This run uses the IHP SG13G2 PDK with a modified .lib file. The gates' delay, capacitance and power values were changed, so the results differ from those of the original IHP SG13G2. The other PDK files (.lef, .gds, wire RC) are unchanged.

$ cat config.mk
export PLATFORM = ihp-sg13g2
export DESIGN_NAME = pong_score_keeper
export DESIGN_NICKNAME = d
export VERILOG_FILES = /design/src/rtl/pong_pkg.sv /design/src/rtl/bcd_counter2.sv /design/src/rtl/pong_score_keeper.sv
export SDC_FILE = /design/constraint.sdc
export NUM_CORES = 1
export LEC_CHECK = 0
export BUFFER_PORTS_ARGS = -buffer_cell sg13g2_buf_1
export CORE_ASPECT_RATIO = 0.75
export CORE_MARGIN = 20
export CORE_UTILIZATION = 60
export DETAILED_ROUTE_END_ITERATION = 8
export LIB_FILES = /design/modified/sg13g2_stdcell_typ_1p20V_25C.lib
export PLACE_DENSITY = 0.92
export SKIP_CTS_REPAIR_TIMING = 1
export SLEW_MARGIN = 30
export SYNTH_ARGS = -nofsm -noshare
export SYNTH_HDL_FRONTEND = slang
export SYNTH_SLANG_ARGS = --single-unit
$ cat constraint.sdc
create_clock -name clk2 -period 1.4 [get_ports clk2]
set_clock_uncertainty 0.15 [all_clocks]
set_input_delay 0.21 -clock clk2 [delete_from_list [all_inputs] [get_ports clk2]]
set_output_delay 0.21 -clock clk2 [all_outputs]
set_load 0.02 [all_outputs]
$ cat src/rtl/pong_pkg.sv
// Shared encodings for the pong score keeper: FSM states, winner codes, BCD width.
// Optional build macro SCORE_DEUCE_EN is consumed by pong_score_keeper.
package pong_pkg;

  typedef enum logic [1:0] {
    PLAY       = 2'd0,
    POINT_HOLD = 2'd1,
    GAME_OVER  = 2'd2
  } state_t;

  localparam logic [1:0] WINNER_NONE = 2'b00;
  localparam logic [1:0] WINNER_P1   = 2'b01;
  localparam logic [1:0] WINNER_P2   = 2'b10;

  localparam int BCD_W = 8;

  // Binary score increment that sticks at 99 so it tracks the BCD counter.
  function automatic logic [6:0] sat_inc(input logic [6:0] s);
    return (s >= 7'd99) ? s : s + 7'd1;
  endfunction

endpackage

$ cat src/rtl/bcd_counter2.sv
// Two-digit BCD counter with synchronous clear and increment enable, saturating at 99.
module bcd_counter2
  import pong_pkg::*;
(
  input  logic             clk2,
  input  logic             rst_n,
  input  logic             clr,
  input  logic             inc,
  output logic [BCD_W-1:0] bcd
);

  logic [3:0] tens;
  logic [3:0] units;

  always_ff @(posedge clk2 or negedge rst_n) begin
    if (!rst_n) begin
      tens  <= 4'd0;
      units <= 4'd0;
    end else if (clr) begin
      tens  <= 4'd0;
      units <= 4'd0;
    end else if (inc && !(tens == 4'd9 && units == 4'd9)) begin
      if (units == 4'd9) begin
        units <= 4'd0;
        tens  <= tens + 4'd1;
      end else begin
        units <= units + 4'd1;
      end
    end
  end

  assign bcd = {tens, units};

endmodule

$ cat src/rtl/pong_score_keeper.sv
// Pong score keeper: edge-detects miss pulses, keeps binary/BCD scores, serve pause and match end.
// Define SCORE_DEUCE_EN to require a two-point lead to win (99 always wins).
module pong_score_keeper
  import pong_pkg::*;
#(
  parameter int WIN_SCORE   = 11,
  parameter int HOLD_CYCLES = 50000000,
  parameter int HOLD_W      = 26
) (
  input  logic             clk2,
  input  logic             rst_n,
  input  logic             count1,
  input  logic             count2,
  input  logic             restart,
  output logic [BCD_W-1:0] score1_bcd,
  output logic [BCD_W-1:0] score2_bcd,
  output logic             serve_hold,
  output logic             point_p1,
  output logic             point_p2,
  output logic [1:0]       winner
);

  localparam logic [6:0]        WIN7      = 7'(WIN_SCORE);
  localparam logic [HOLD_W-1:0] HOLD_LAST = HOLD_W'(HOLD_CYCLES - 1);
  localparam logic [HOLD_W-1:0] HOLD_ONE  = HOLD_W'(1);

  state_t            state, state_nx;
  logic [6:0]        score1, score2, score1_nx, score2_nx;
  logic [HOLD_W-1:0] timer, timer_nx;
  logic [1:0]        winner_nx;
  logic              point_p1_nx, point_p2_nx;
  logic              inc1, inc2, clr;
  logic              c1_d, c2_d;
  logic              ev1, ev2;

  assign ev1 = count1 & ~c1_d;
  assign ev2 = count2 & ~c2_d;

  // Win test on post-increment scores; 'a' is the player who just scored.
  function automatic logic win_check(input logic [6:0] a, input logic [6:0] b);
`ifdef SCORE_DEUCE_EN
    return ((a >= WIN7) && (a >= b + 7'd2)) || (a == 7'd99);
`else
    return (b == b) && (a >= WIN7);
`endif
  endfunction

  always_ff @(posedge clk2 or negedge rst_n) begin
    if (!rst_n) begin
      state    <= PLAY;
      score1   <= 7'd0;
      score2   <= 7'd0;
      timer    <= '0;
      winner   <= WINNER_NONE;
      point_p1 <= 1'b0;
      point_p2 <= 1'b0;
      c1_d     <= 1'b0;
      c2_d     <= 1'b0;
    end else begin
      state    <= state_nx;
      score1   <= score1_nx;
      score2   <= score2_nx;
      timer    <= timer_nx;
      winner   <= winner_nx;
      point_p1 <= point_p1_nx;
      point_p2 <= point_p2_nx;
      c1_d     <= count1;
      c2_d     <= count2;
    end
  end

  always_comb begin
    state_nx    = state;
    score1_nx   = score1;
    score2_nx   = score2;
    timer_nx    = timer;
    winner_nx   = winner;
    point_p1_nx = 1'b0;
    point_p2_nx = 1'b0;
    inc1        = 1'b0;
    inc2        = 1'b0;
    clr         = 1'b0;
    case (state)
      PLAY: begin
        // Simultaneous misses on both sides cancel out.
        if (ev2 && !ev1) begin
          score1_nx   = sat_inc(score1);
          inc1        = 1'b1;
          point_p1_nx = 1'b1;
          if (win_check(score1_nx, score2)) begin
            state_nx  = GAME_OVER;
            winner_nx = WINNER_P1;
          end else begin
            state_nx = POINT_HOLD;
            timer_nx = '0;
          end
        end else if (ev1 && !ev2) begin
          score2_nx   = sat_inc(score2);
          inc2        = 1'b1;
          point_p2_nx = 1'b1;
          if (win_check(score2_nx, score1)) begin
            state_nx  = GAME_OVER;
            winner_nx = WINNER_P2;
          end else begin
            state_nx = POINT_HOLD;
            timer_nx = '0;
          end
        end
      end
      POINT_HOLD: begin
        if (timer == HOLD_LAST) state_nx = PLAY;
        else                    timer_nx = timer + HOLD_ONE;
      end
      GAME_OVER: begin
        if (restart) begin
          clr       = 1'b1;
          score1_nx = 7'd0;
          score2_nx = 7'd0;
          winner_nx = WINNER_NONE;
          state_nx  = PLAY;
        end
      end
      default: state_nx = PLAY;
    endcase
  end

  assign serve_hold = (state != PLAY);

  bcd_counter2 u_bcd1 (
    .clk2  (clk2),
    .rst_n (rst_n),
    .clr   (clr),
    .inc   (inc1),
    .bcd   (score1_bcd)
  );

  bcd_counter2 u_bcd2 (
    .clk2  (clk2),
    .rst_n (rst_n),
    .clr   (clr),
    .inc   (inc2),
    .bcd   (score2_bcd)
  );

endmodule
$ cat ihp-sg13g2_excerpts/config.mk
# Excerpt of ihp-sg13g2/config.mk
# The design's config.mk overrides what is set with ?=.
export DONT_USE_CELLS += \
sg13g2_lgcp_1 \
sg13g2_sighold \
sg13g2_slgcp_1 \
sg13g2_dfrbp_2
export CORE_MARGIN ?= 17.5
export PLACE_DENSITY ?= 0.65
export MIN_ROUTING_LAYER    ?= Metal2
export MAX_ROUTING_LAYER    ?= Metal5
$ cat ihp-sg13g2_excerpts/tech.lef
# Excerpt of ihp-sg13g2/lef/sg13g2_tech.lef
LAYER Metal1
  TYPE ROUTING ;
  DIRECTION HORIZONTAL ;
  PITCH 0.42 ;
  WIDTH 0.16 ;
END Metal1
LAYER Metal2
  TYPE ROUTING ;
  DIRECTION VERTICAL ;
  PITCH 0.48 ;
  WIDTH 0.20 ;
END Metal2
LAYER Metal3
  TYPE ROUTING ;
  DIRECTION HORIZONTAL ;
  PITCH 0.42 ;
  WIDTH 0.20 ;
END Metal3
LAYER Metal4
  TYPE ROUTING ;
  DIRECTION VERTICAL ;
  PITCH 0.48 ;
  WIDTH 0.20 ;
END Metal4
LAYER Metal5
  TYPE ROUTING ;
  DIRECTION HORIZONTAL ;
  PITCH 0.42 ;
  WIDTH 0.20 ;
END Metal5
# Excerpt of ihp-sg13g2/lef/sg13g2_stdcell.lef
SITE CoreSite
  CLASS CORE ;
  SIZE 0.48 BY 3.78 ;
END CoreSite
$ cat ihp-sg13g2_excerpts/setRC.tcl
# Excerpt of ihp-sg13g2/setRC.tcl
# Resistance in kohm and capacitance in pF, per um of wire. Final timing uses extracted values instead.
set_layer_rc -layer Metal2 -resistance 2.53519E-03 -capacitance 1.69121E-04
set_layer_rc -layer Metal3 -resistance 1.54329E-03 -capacitance 1.82832E-04
set_layer_rc -layer Metal4 -resistance 6.31424E-04 -capacitance 1.66454E-04
set_layer_rc -layer Metal5 -resistance 6.84051E-04 -capacitance 8.57431E-05
set_wire_rc -signal -resistance 2.07259E-03 -capacitance 1.73072E-04
set_wire_rc -clock -resistance 2.48603E-03 -capacitance 1.44812E-04
$ cat ihp-sg13g2_excerpts/modified/cells.lib
/* modified .lib (not the original values) */
/* Excerpt of the modified library that the flow read. It holds, for a selection of cell families,
   the type with the most instances after synthesis of run 1. Some cells of the worst setup path
   after layout of run 1 are included. Some of that path's arcs have their delay table, with only
   the index points near the path's slews and loads. Of an arc's conditions, only those that set its
   delay on the path are kept. Further tables are examples, with their first few index points only.
   Everything else is left out. */
/* /design/modified/sg13g2_stdcell_typ_1p20V_25C.lib (modified) */
library (sg13g2_stdcell_typ_1p20V_25C) {
  delay_model : table_lookup;
  capacitive_load_unit (1,pf);
  leakage_power_unit : "1pW";
  time_unit : "1ns";
  voltage_unit : "1V";
  input_threshold_pct_fall : 50;
  input_threshold_pct_rise : 50;
  nom_voltage : 1.2;
  output_threshold_pct_fall : 50;
  output_threshold_pct_rise : 50;
  slew_lower_threshold_pct_fall : 20;
  slew_lower_threshold_pct_rise : 20;
  slew_upper_threshold_pct_fall : 80;
  slew_upper_threshold_pct_rise : 80;
  power_lut_template (POWER_7x7ds1) {
    variable_1 : input_transition_time;
    variable_2 : total_output_net_capacitance;
  }
  lu_table_template (TIMING_DELAY_7x7ds1) {
    variable_1 : input_net_transition;
    variable_2 : total_output_net_capacitance;
  }
  power_lut_template (passive_POWER_7x1ds1) {
    variable_1 : input_transition_time;
  }
  cell (sg13g2_a21o_1) {
    area : 12.7008;
    pin (X) {
      direction : "output";
      function : "((A1*A2)+B1)";
      timing () {
        related_pin : "A2";
        timing_sense : positive_unate;
        timing_type : combinational;
        when : "!B1";
        cell_fall (TIMING_DELAY_7x7ds1) {
          index_1 ("0.0186, 0.0966");
          index_2 ("0.0234, 0.039");
          values ( \
            "0.0990198, 0.120728", \
            "0.118165, 0.139836" \
          );
        }
      }
    }
    pin (A1) {
      direction : "input";
      capacitance : 0.00385896;
    }
    pin (A2) {
      direction : "input";
      capacitance : 0.00398642;
    }
    pin (B1) {
      direction : "input";
      capacitance : 0.00373691;
    }
  }
  cell (sg13g2_a21oi_1) {
    area : 9.072;
    cell_leakage_power : 80.1339;
    pin (Y) {
      direction : "output";
      function : "!((A1*A2)+B1)";
      internal_power () {
        related_pin : "B1";
        rise_power (POWER_7x7ds1) {
          index_1 ("0.0186, 0.0966, 0.174");
          index_2 ("0.001, 0.0234");
          values ( \
            "0.00167563, 0.00200996", \
            "0.00163122, 0.00182401", \
            "0.00174628, 0.00176681" \
          );
        }
      }
    }
    pin (A1) {
      direction : "input";
      capacitance : 0.00427977;
    }
    pin (A2) {
      direction : "input";
      capacitance : 0.00433028;
    }
    pin (B1) {
      direction : "input";
      capacitance : 0.00408717;
    }
  }
  cell (sg13g2_and2_1) {
    area : 9.072;
    cell_leakage_power : 97.7031;
    pin (X) {
      direction : "output";
      function : "(A*B)";
      timing () {
        related_pin : "A";
        timing_sense : positive_unate;
        timing_type : combinational;
        cell_rise (TIMING_DELAY_7x7ds1) {
          index_1 ("0.0186, 0.0966, 0.174");
          index_2 ("0.001, 0.0234");
          values ( \
            "0.0430934, 0.0878033", \
            "0.0640167, 0.109359", \
            "0.0777472, 0.123627" \
          );
        }
      }
    }
    pin (A) {
      direction : "input";
      capacitance : 0.00294937;
    }
    pin (B) {
      direction : "input";
      capacitance : 0.0029419;
    }
  }
  cell (sg13g2_buf_1) {
    area : 7.2576;
    cell_leakage_power : 93.7694;
    pin (X) {
      direction : "output";
      function : "A";
    }
    pin (A) {
      direction : "input";
      capacitance : 0.00239919;
    }
  }
  cell (sg13g2_dfrbpq_1) {
    area : 48.9888;
    cell_leakage_power : 270.573;
    pin (Q) {
      direction : "output";
      function : "IQ";
      timing () {
        related_pin : "CLK";
        timing_sense : non_unate;
        timing_type : rising_edge;
        cell_rise (TIMING_DELAY_7x7ds1) {
          index_1 ("0.0186, 0.0966");
          index_2 ("0.001, 0.0234, 0.039");
          values ( \
            "0.12036, 0.170598, 0.203951", \
            "0.14929, 0.199971, 0.233413" \
          );
        }
      }
    }
    pin (CLK) {
      direction : "input";
      capacitance : 0.0034344;
      internal_power () {
        rise_power (passive_POWER_7x1ds1) {
          index_1 ("0.0186, 0.0966");
          values ( \
            "0.00740136, 0.00714254" \
          );
        }
      }
    }
    pin (D) {
      direction : "input";
      capacitance : 0.00176033;
    }
    pin (RESET_B) {
      direction : "input";
      capacitance : 0.00630746;
    }
    ff (IQ,IQN) {
      clear : "RESET_B'";
      clocked_on : "CLK";
      next_state : "D";
    }
  }
  cell (sg13g2_dlygate4sd3_1) {
    area : 16.3296;
    pin (X) {
      direction : "output";
      function : "A";
      timing () {
        related_pin : "A";
        timing_sense : positive_unate;
        timing_type : combinational;
        cell_rise (TIMING_DELAY_7x7ds1) {
          index_1 ("0.0186, 0.0966");
          index_2 ("0.001, 0.0234");
          values ( \
            "0.20358, 0.249543", \
            "0.227545, 0.27353" \
          );
        }
      }
    }
    pin (A) {
      direction : "input";
      capacitance : 0.00159186;
    }
  }
  cell (sg13g2_inv_1) {
    area : 5.4432;
    cell_leakage_power : 54.1828;
    pin (Y) {
      direction : "output";
      function : "!(A)";
      timing () {
        related_pin : "A";
        timing_sense : negative_unate;
        timing_type : combinational;
        cell_rise (TIMING_DELAY_7x7ds1) {
          index_1 ("0.0186, 0.0966");
          index_2 ("0.001, 0.0234, 0.039");
          values ( \
            "0.0211816, 0.0874438, 0.131981", \
            "0.0410284, 0.1312, 0.177512" \
          );
        }
      }
    }
    pin (A) {
      direction : "input";
      capacitance : 0.00367034;
    }
  }
  cell (sg13g2_mux2_1) {
    area : 18.144;
    cell_leakage_power : 167.511;
    pin (X) {
      direction : "output";
      function : "(!S*A0)+(S*A1)";
      timing () {
        related_pin : "S";
        timing_sense : negative_unate;
        timing_type : combinational;
        when : "(A0 * !A1)";
        cell_rise (TIMING_DELAY_7x7ds1) {
          index_1 ("0.0186, 0.0966");
          index_2 ("0.001, 0.0234");
          values ( \
            "0.0716484, 0.114578", \
            "0.0922951, 0.13529" \
          );
        }
      }
    }
    pin (A0) {
      direction : "input";
      capacitance : 0.0035591;
    }
    pin (A1) {
      direction : "input";
      capacitance : 0.0036923;
    }
    pin (S) {
      direction : "input";
      capacitance : 0.0064644;
    }
  }
  cell (sg13g2_nand2_1) {
    area : 7.2576;
    cell_leakage_power : 95.0574;
    pin (Y) {
      direction : "output";
      function : "!(A*B)";
    }
    pin (A) {
      direction : "input";
      capacitance : 0.00297251;
    }
    pin (B) {
      direction : "input";
      capacitance : 0.00306746;
    }
  }
  cell (sg13g2_nand4_1) {
    area : 10.8864;
    pin (Y) {
      direction : "output";
      function : "!(A*B*C*D)";
      timing () {
        related_pin : "D";
        timing_sense : negative_unate;
        timing_type : combinational;
        cell_fall (TIMING_DELAY_7x7ds1) {
          index_1 ("0.174, 0.3294");
          index_2 ("0.001, 0.0234");
          values ( \
            "0.09108, 0.225674", \
            "0.109793, 0.254891" \
          );
        }
      }
    }
    pin (A) {
      direction : "input";
      capacitance : 0.00295716;
    }
    pin (B) {
      direction : "input";
      capacitance : 0.00310065;
    }
    pin (C) {
      direction : "input";
      capacitance : 0.00311994;
    }
    pin (D) {
      direction : "input";
      capacitance : 0.00308932;
    }
  }
  cell (sg13g2_nor2_1) {
    area : 7.2576;
    cell_leakage_power : 45.6079;
    pin (Y) {
      direction : "output";
      function : "!(A+B)";
      timing () {
        related_pin : "A";
        timing_sense : negative_unate;
        timing_type : combinational;
        cell_rise (TIMING_DELAY_7x7ds1) {
          index_1 ("0.0186, 0.0966");
          index_2 ("0.0234, 0.039, 0.0648");
          values ( \
            "0.131417, 0.199649, 0.312268", \
            "0.15507, 0.223532, 0.336607" \
          );
        }
      }
    }
    pin (A) {
      direction : "input";
      capacitance : 0.00310149;
    }
    pin (B) {
      direction : "input";
      capacitance : 0.00297744;
    }
  }
  cell (sg13g2_o21ai_1) {
    area : 9.072;
    cell_leakage_power : 103.845;
    pin (Y) {
      direction : "output";
      function : "!((A1+A2)*B1)";
      timing () {
        related_pin : "A1";
        timing_sense : negative_unate;
        timing_type : combinational;
        cell_rise (TIMING_DELAY_7x7ds1) {
          index_1 ("0.0186, 0.0966");
          index_2 ("0.001, 0.0234");
          values ( \
            "0.0715204, 0.239281", \
            "0.102023, 0.273954" \
          );
        }
      }
      internal_power () {
        related_pin : "B1";
        rise_power (POWER_7x7ds1) {
          index_1 ("0.0186, 0.0966");
          index_2 ("0.001, 0.0234, 0.039");
          values ( \
            "0.00122556, 0.00159721, 0.00159169", \
            "0.00111457, 0.0014264, 0.00145461" \
          );
        }
      }
    }
    pin (A1) {
      direction : "input";
      capacitance : 0.00401214;
    }
    pin (A2) {
      direction : "input";
      capacitance : 0.00397531;
    }
    pin (B1) {
      direction : "input";
      capacitance : 0.00381946;
    }
  }
  cell (sg13g2_or3_1) {
    area : 12.7008;
    cell_leakage_power : 119.485;
    pin (X) {
      direction : "output";
      function : "(A+B+C)";
      timing () {
        related_pin : "A";
        timing_sense : positive_unate;
        timing_type : combinational;
        cell_rise (TIMING_DELAY_7x7ds1) {
          index_1 ("0.0186, 0.0966, 0.174");
          index_2 ("0.001, 0.0234");
          values ( \
            "0.0393794, 0.0806402", \
            "0.0643196, 0.105821", \
            "0.0812758, 0.123443" \
          );
        }
      }
    }
    pin (A) {
      direction : "input";
      capacitance : 0.00277583;
    }
    pin (B) {
      direction : "input";
      capacitance : 0.00270456;
    }
    pin (C) {
      direction : "input";
      capacitance : 0.0025713;
    }
  }
  cell (sg13g2_xnor2_1) {
    area : 14.5152;
    pin (Y) {
      direction : "output";
      function : "!(A^B)";
      timing () {
        related_pin : "A";
        timing_sense : non_unate;
        timing_type : combinational;
        cell_fall (TIMING_DELAY_7x7ds1) {
          index_1 ("0.0186, 0.0966, 0.174, 0.3294");
          index_2 ("0.001, 0.0234");
          values ( \
            "0.0319734, 0.0948453", \
            "0.0509233, 0.119152", \
            "0.0633216, 0.140189", \
            "0.0804428, 0.175014" \
          );
        }
      }
    }
    pin (A) {
      direction : "input";
      capacitance : 0.00635262;
    }
    pin (B) {
      direction : "input";
      capacitance : 0.00574979;
    }
  }
  cell (sg13g2_xor2_1) {
    area : 14.5152;
    cell_leakage_power : 129.372;
    pin (X) {
      direction : "output";
      function : "(A^B)";
    }
    pin (A) {
      direction : "input";
      capacitance : 0.00649216;
    }
    pin (B) {
      direction : "input";
      capacitance : 0.00580324;
    }
  }
}
# results with the modified .lib
### Use of the excerpt's cells after synthesis of run 1

Instances and area:

| cell type | number | area of all instances (um^2) |
|---|---|---|
| dfrbpq_1 | 64 | 3135.3 |
| o21ai_1 | 44 | 399.2 |
| nor2_1 | 36 | 261.3 |
| a21oi_1 | 33 | 299.4 |
| nand2_1 | 25 | 181.4 |
| inv_1 | 24 | 130.6 |
| nand4_1 | 18 | 196.0 |
| and2_1 | 17 | 154.2 |
| or3_1 | 12 | 152.4 |
| buf_1 | 11 | 79.8 |
| mux2_1 | 9 | 163.3 |
| a21o_1 | 9 | 114.3 |
| xor2_1 | 5 | 72.6 |
| xnor2_1 | 4 | 58.1 |
| types not in the excerpt (16) | 94 | 997.8 |
| total | 405 | 6395.6 |

### Cell delays on the worst setup path of the routed design of run 1

Extracted parasitics: loads include the wires, and delays are computed at the effective capacitance, not at the whole load.

| launch | value |
|---|---|
| path kind | input to register |
| input arrival | 0.2100 ns |

Arcs:

| cell type | arc | edges | input wire delay (ns) | input transition (ns) | fanout | output load (pF) | arc delay (ns) |
|---|---|---|---|---|---|---|---|
| dlygate4sd3_1 | A->X | rise->rise | 0.0000 | 0.0000 | 1 | 0.0028 | 0.2016 |
| buf_1 | A->X | rise->rise | 0.0000 | 0.0200 | 3 | 0.0157 | 0.0549 |
| nor2b_1 | B_N->Y | rise->rise | 0.0002 | 0.0423 | 4 | 0.0234 | 0.1624 |
| xnor2_1 | A->Y | rise->fall | 0.0001 | 0.1558 | 3 | 0.0146 | 0.1059 |
| a21o_1 | A2->X | fall->fall | 0.0001 | 0.0742 | 7 | 0.0388 | 0.1338 |
| nor2_1 | A->Y | fall->rise | 0.0004 | 0.0779 | 5 | 0.0286 | 0.1719 |
| nand4_1 | D->Y | rise->fall | 0.0005 | 0.1872 | 1 | 0.0084 | 0.1372 |
| mux2_1 | S->X | fall->rise | 0.0001 | 0.0942 | 1 | 0.0028 | 0.0951 |

| at the end point | value |
|---|---|
| data arrival time | 1.2743 ns |
| required time | 1.3476 ns |
| setup slack | 0.0732 ns |

# results with the modified .lib
==> metrics, run 1 <==
CTS max path bufs=2; post-synth top area share=approximately half; Skew-Pair Late Insertion Delay=between 0.15 and 0.2 ns; Cell Rows=22; PortBufs=25; largest net degree at the start of global routing=17; DRC=0; synthesis-stage register bit count=64; grt ovf=0; worst path required time=roughly 1.4 ns; max cap viols=0; die area=around 20000 um^2; Max IR drop VDD=around 13000 uV; Leak Pwr=between 150 and 200 nW; post-route ant nets=0; routed vias=roughly 3200; fin crit share=a little over nine tenths; first-pass GRT wire length=between 15000 and 20000 um; Worst Tran Pin Value=a little under 0.4 ns; CTS H-tree depth=4; vias per cell=a little under 7; area grow syn2layout=12.28%; worst-path cell chain=dlygate4sd3_1, buf_1, nor2b_1, xnor2_1, a21o_1, nor2_1, nand4_1, mux2_1; Min Clock Period, post-route=1.327 ns; wire length per cell=~25 um; syn_area_per_cell=approximately 16 um^2; Post-Route WL=11830 um; Final Wtd Congestion=between 0.5 and 0.6; fillers=roughly 420; FF+latch area=around 3100 um^2; share of cells above drive strength 1=around 5.1%; Max Slew Vio Count=0; max-fanout violation count=1; wire length on Metal2=slightly above 6000 um; Yosys cell types=30; Root Buffer=buf_4; Die Span X=between 150 and 200 um; fmax=0.7537 GHz; post-layout util=approximately 73%; clk slew on worst S/H paths=0.02 ns; non-filler instance count after layout=roughly 470; WL Metal4=around 540 um; Tapcells=0; status=finished, violations left; post-synthesis sequential area ratio=49.02%; commonest non-fill, non-tap cell in the layout=dfrbpq_1; Worst path top cell family by delay=simple AND/OR/NAND/NOR gates; vias in the first global route=~3100; Synth area leader=dfrbpq_1; syn_nets=410; total track usage=under 10%; multi-input logic area=between 3000 and 4000 um^2; Setup Total Neg Slack=0 ns; CP max stage delay=around 0.20 ns; Initial DRC Count=201; slew margin rel.=between 80% and 90%; final hold vios=0; Hold/Removal Path Class=reg -> reg; most frequent cells in the layout=dfrbpq_1, buf_1, o21ai_1, nor2_1, a21oi_1; CP max FO=7; TritonCTS Buffers=17; Ys Warns=1; Post-Syn Instances=~400; Placed Cells=~450; IO Pins=26; CP bufs+invs=2; CORE AREA=about 10000 um^2; layout net count=between 400 and 500; Area contributors post-synth=dfrbpq_1, o21ai_1, a21oi_1; CTS tree=built; DP HPWL=8899 um; Post-Syn Area=6396 um^2; clk sink count=64; CP Class=in -> reg; RSZ-0062 raised after global routing=false; initial core utilization=between 60 and 70%; Metal3 routed WL=a little over 5000 um; slowest stage cell on the critical path=dlygate4sd3_1; Startpoint Class=input port; pwr dens=706.9 nW/um^2; failing checks=max-fanout violations; First-pass DRT Iterations=4; Die Span Y=approximately 130 um; ANT cells=0; CP endpoint kind=flip-flop; antenna violations before repair=0; final setup fails=0; crit path DAT=roughly 1.3 ns
-- where the power goes --
part | total (W) | internal [W] | switching, W
clock network | 0.00128 | 0.000733 | 0.000543
logic | 0.00160 | 0.000403 | 0.00120
registers | 0.00220 | 0.00196 | 0.000240
total | 0.00508 | 0.00309 | 0.00198
-- layer usage --
layer | global-route usage, % | up-vias | share of wire (%)
Metal5 | 0 | - | 0
Metal2 | 21.36 | 1478 | 52
Metal1 | - | 1628 | -
Metal3 | 12.24 | 109 | 43
Metal4 | 0.2094 | 0 | 4.5
-- state kept, by name, indices dropped and copies added, names as in the netlist, 2 cells and up --
signal / cells
timer: 26
score1: 7
score2: 7
u_bcd1.tens: 4
u_bcd1.units: 4
u_bcd2.tens: 4
u_bcd2.units: 4
state: 2
winner: 2
-- final timing paths --
path,to,depth (start not counted),start,slack (ns)
hold reg to reg,score2[1],2,score2[0],0.10
max in group asynchronous,c1_d,3,rst_n,0.76
setup reg to reg,timer[25],6,timer[0],0.11
setup / recovery,timer[9],8,count1,0.07
min in group asynchronous,score2[3],2,rst_n,0.14
hold / removal,score2[1],2,score2[0],0.10
-- logic make-up after synthesis --
kind of cell / Yosys count / share of synthesized area (%)
AO/OA/AOI/OAI: 94 / 14.35
XOR/XNOR: 9 / 2.043
buffers and inverters: 40 / 4.028
flip-flops: 64 / 49.02
multiplexers: 9 / 2.553
AND/OR/NAND/NOR: 189 / 28.00
-- cell usage after synthesis (all sizes together) --
cell and n:
a21o 9, a21oi 33, a221oi 5, a22oi 3
and2 17, and3 4, and4 5, buf 15
dfrbpq 64, inv 25, mux2 9, nand2 25
nand2b 12, nand3 21, nand3b 4, nand4 18
nor2 38, nor2b 8, nor3 10, nor4 10
o21ai 44, or2 3, or3 12, or4 2
xnor2 4, xor2 5
-- area by class of cell --
| class | instances | share of cell area (%) |
|---|---|---|
| clock buffer | 17 | 5.457 |
| inverter | 25 | 1.971 |
| multi-input combinational | 301 | 41.81 |
| sequential | 64 | 43.66 |
| timing repair buffer | 66 | 7.100 |
-- stage by stage --
step,setup WS (ns),power [W],hold slack (ns),cell area [um^2]
after floorplan,0.2387,0.003204,0.06917,6396
after global placement,0.1845,0.003654,0.07894,6741
after detailed placement,0.1109,0.003761,0.09619,6741
after CTS,0.1404,0.005060,-0.05995,7132
after global routing,0.03725,0.005346,0.1160,7181
final,0.07324,0.005076,0.1008,7181
-- worst min-delay path, stage by stage (launching register included) --
cell,delay (ns)
dfrbpq_1,0.15
nand3_1,0.03
nand2_1,0.03
(Power assumes the default switching activity.)
==> run 2: changes to the inputs <==
--- a/config.mk
+++ b/config.mk
@@ -8,10 +8,10 @@
 export BUFFER_PORTS_ARGS = -buffer_cell sg13g2_buf_1
 export CORE_ASPECT_RATIO = 0.75
 export CORE_MARGIN = 20
-export CORE_UTILIZATION = 60
+export CORE_UTILIZATION = 54
 export DETAILED_ROUTE_END_ITERATION = 8
 export LIB_FILES = /design/modified/sg13g2_stdcell_typ_1p20V_25C.lib
-export PLACE_DENSITY = 0.92
+export PLACE_DENSITY = 0.88
 export SKIP_CTS_REPAIR_TIMING = 1
 export SLEW_MARGIN = 30
 export SYNTH_ARGS = -nofsm -noshare
==> constraint.sdc (replaced) <==
create_clock -name clk2 -period 1.12 [get_ports clk2]
set_clock_uncertainty 0.15 [all_clocks]
set_input_delay 0.168 -clock clk2 [delete_from_list [all_inputs] [get_ports clk2]]
set_output_delay 0.168 -clock clk2 [all_outputs]
set_load 0.02 [all_outputs]
# results with the modified .lib
==> run 2 against run 1 <==
  * The flow still finishes with violations (max-fanout violations)
  * Setup slack got worse by 0.062 ns
  * Global-route usage decreased by 0.37 points
  * Sequential share of layout area decreased by 3.4 points
  * Via count increased by 8.3%
  * Critical path depth unchanged
  * Combinational power increased by 60%
  * Wire length increased by 11%
==> metrics, run 2 (same netlist as run 1, synthesis figures left out) <==
RSZ-0062 raised after global routing=true; post-layout util=68.93% (-3.6 points); largest registers=timer x26, score1 x7, score2 x7; max cap viols=0 (unchanged); vias in the first global route=3299 (+5.7%); CTS tree=built; status=finished, violations left; initial core utilization=56.27% (-8.3 points); Initial DRC Count=221 (+10%); Largest Register=timer; max reg flops=26 (unchanged); CORE AREA=11370 um^2 (+15%); hold slack=0.04541 ns (-0.05536 ns); slowest stage cell on the critical path=dfrbpq_2; worst-path cell chain=nand4_1, buf_1, or4_1, a221oi_1, buf_2, and4_1, nand3_1, a21oi_1; routed vias=3483 (+8.3%); WL Metal4=880 um (+64%); Skew-Pair Late Insertion Delay=0.19 ns (about the same); Die Span Y=134.3 um (+3.7%); Startpoint Class=flip-flop; Hold/Removal Path Class=in -> async; Final Power=0.006855 W (+35%); post-route ant nets=0 (unchanged); first-pass GRT wire length=19880 um (+4.0%); Root Buffer=buf_4; PortBufs=25 (unchanged); wire length per cell=24.48 um (-2.1%); share of cells above drive strength 1=11.40% (+6.3 points); Cell Rows=24 (+9.1%); Tapcells=0 (unchanged); fillers=505 (+20%); internal reg-to-reg setup slack=0.01 ns (-0.10 ns); TritonCTS Buffers=17 (unchanged); fin crit share=between 90% and 100%; Worst Tran Pin Value=0.2504 ns (-0.1339 ns); Die Span X=165.7 um (+4.1%); max layer used=Metal4; antenna violations before repair=0 (unchanged); Final Wtd Congestion=0.4764 (-4.9%); Max IR drop VDD=24170 uV (+85%); Min Clock Period, post-route=1.109 ns; clk slew on worst S/H paths=0.02 ns (about the same); slew margin rel.=90.01% (+5.3 points); fmax=between 0.9 and 1 GHz; ANT cells=0 (unchanged); die area=22240 um^2 (+7.9%); DP HPWL=9414 um (+5.8%); CTS max path bufs=2 (unchanged); Max Slew Vio Count=0 (unchanged); vias per cell=6.510 (-4.2%); final setup fails=0 (unchanged); Placed Cells=500 (+10%); Post-Route WL=13100 um (+11%); crit path DAT=1.05 ns (-0.22 ns); grt ovf=0 (unchanged); IO Pins=26 (unchanged); max-fanout violation count=1 (unchanged); largest net degree at the start of global routing=17 (unchanged); Leak Pwr=227.3 nW (+29%); CTS H-tree depth=4 (unchanged); CP max FO=7 (unchanged); worst path required time=1.06 ns (-0.29 ns); final hold vios=0 (unchanged); final worst slack=0.01096 ns (-0.06228 ns); total track usage=7.735% (-0.37 points); most frequent cells in the layout=buf_1, dfrbpq_1, o21ai_1, nor2_1, a21oi_1; First-pass DRT Iterations=4 (unchanged); pwr dens=875.0 nW/um^2 (+24%); DRC=0 (unchanged); commonest non-fill, non-tap cell in the layout=buf_1; area grow syn2layout=22.50%; non-filler instance count after layout=535 (+13%); setup slack after placement=-0.03408 ns (-0.1450 ns); Metal3 routed WL=5530 um (+8.5%); CP Class=reg -> reg; failing checks=max-fanout violations; CP max stage delay=0.15 ns (-0.05 ns); clk sink count=64 (unchanged); layout net count=542 (+13%); wire length on Metal2=6684 um (+7.9%); CP endpoint kind=flip-flop
[run 2: worst max-delay path, delay by kind of cell, from the launching register on]
family,cells,cell delay [ns]
AO/OA/AOI/OAI,2,0.13
buffers and inverters,2,0.16
flip-flops,1,0.15
AND/OR/NAND/NOR,4,0.43
[run 2: report_power, final]
group / total, W / internal (W) / switching (W)
clock: 0.00160 / 0.000916 / 0.000679
combinational: 0.00256 / 0.000882 / 0.00168
sequential: 0.00270 / 0.00245 / 0.000250
total: 0.00686 / 0.00425 / 0.00261
[run 2: worst paths after layout]
path	start	end	cells past startpoint
hold / removal	rst_n	timer[25]	1
hold reg to reg	score2[6]	score2[6]	2
setup reg to reg	timer[7]	timer[18]	8
max in group asynchronous	rst_n	u_bcd2.tens[3]	3
setup / recovery	timer[7]	timer[18]	8
min in group clk2	restart	state[1]	4
[run 2: layout make-up]
| class | instances | area (um^2) | area share (%) |
|---|---|---|---|
| flip-flops and latches | 64 | 3153 | 40.25 |
| multi-input cells | 301 | 3035 | 38.74 |
| repair buffers | 128 | 1110 | 14.17 |
| clock buffers | 17 | 391.9 | 5.002 |
| inverters | 25 | 143.3 | 1.830 |
[run 2: through the flow]
| stage | TNS [ns] | instance area, um^2 |
|---|---|---|
| after CTS | -0.1063 | 7552 |
| final | 0 | 7835 |
| after detailed placement | -0.07295 | 7160 |
| after global placement | 0 | 7160 |
| after floorplan | 0 | 6396 |
| after global routing | -0.3686 | 7835 |
[run 2: per-layer routing]
metal	track usage, %	vias to the layer above
Metal5	0	-
Metal4	0.08412	0
Metal3	11.67	189
Metal2	20.44	1538
Metal1	-	1756
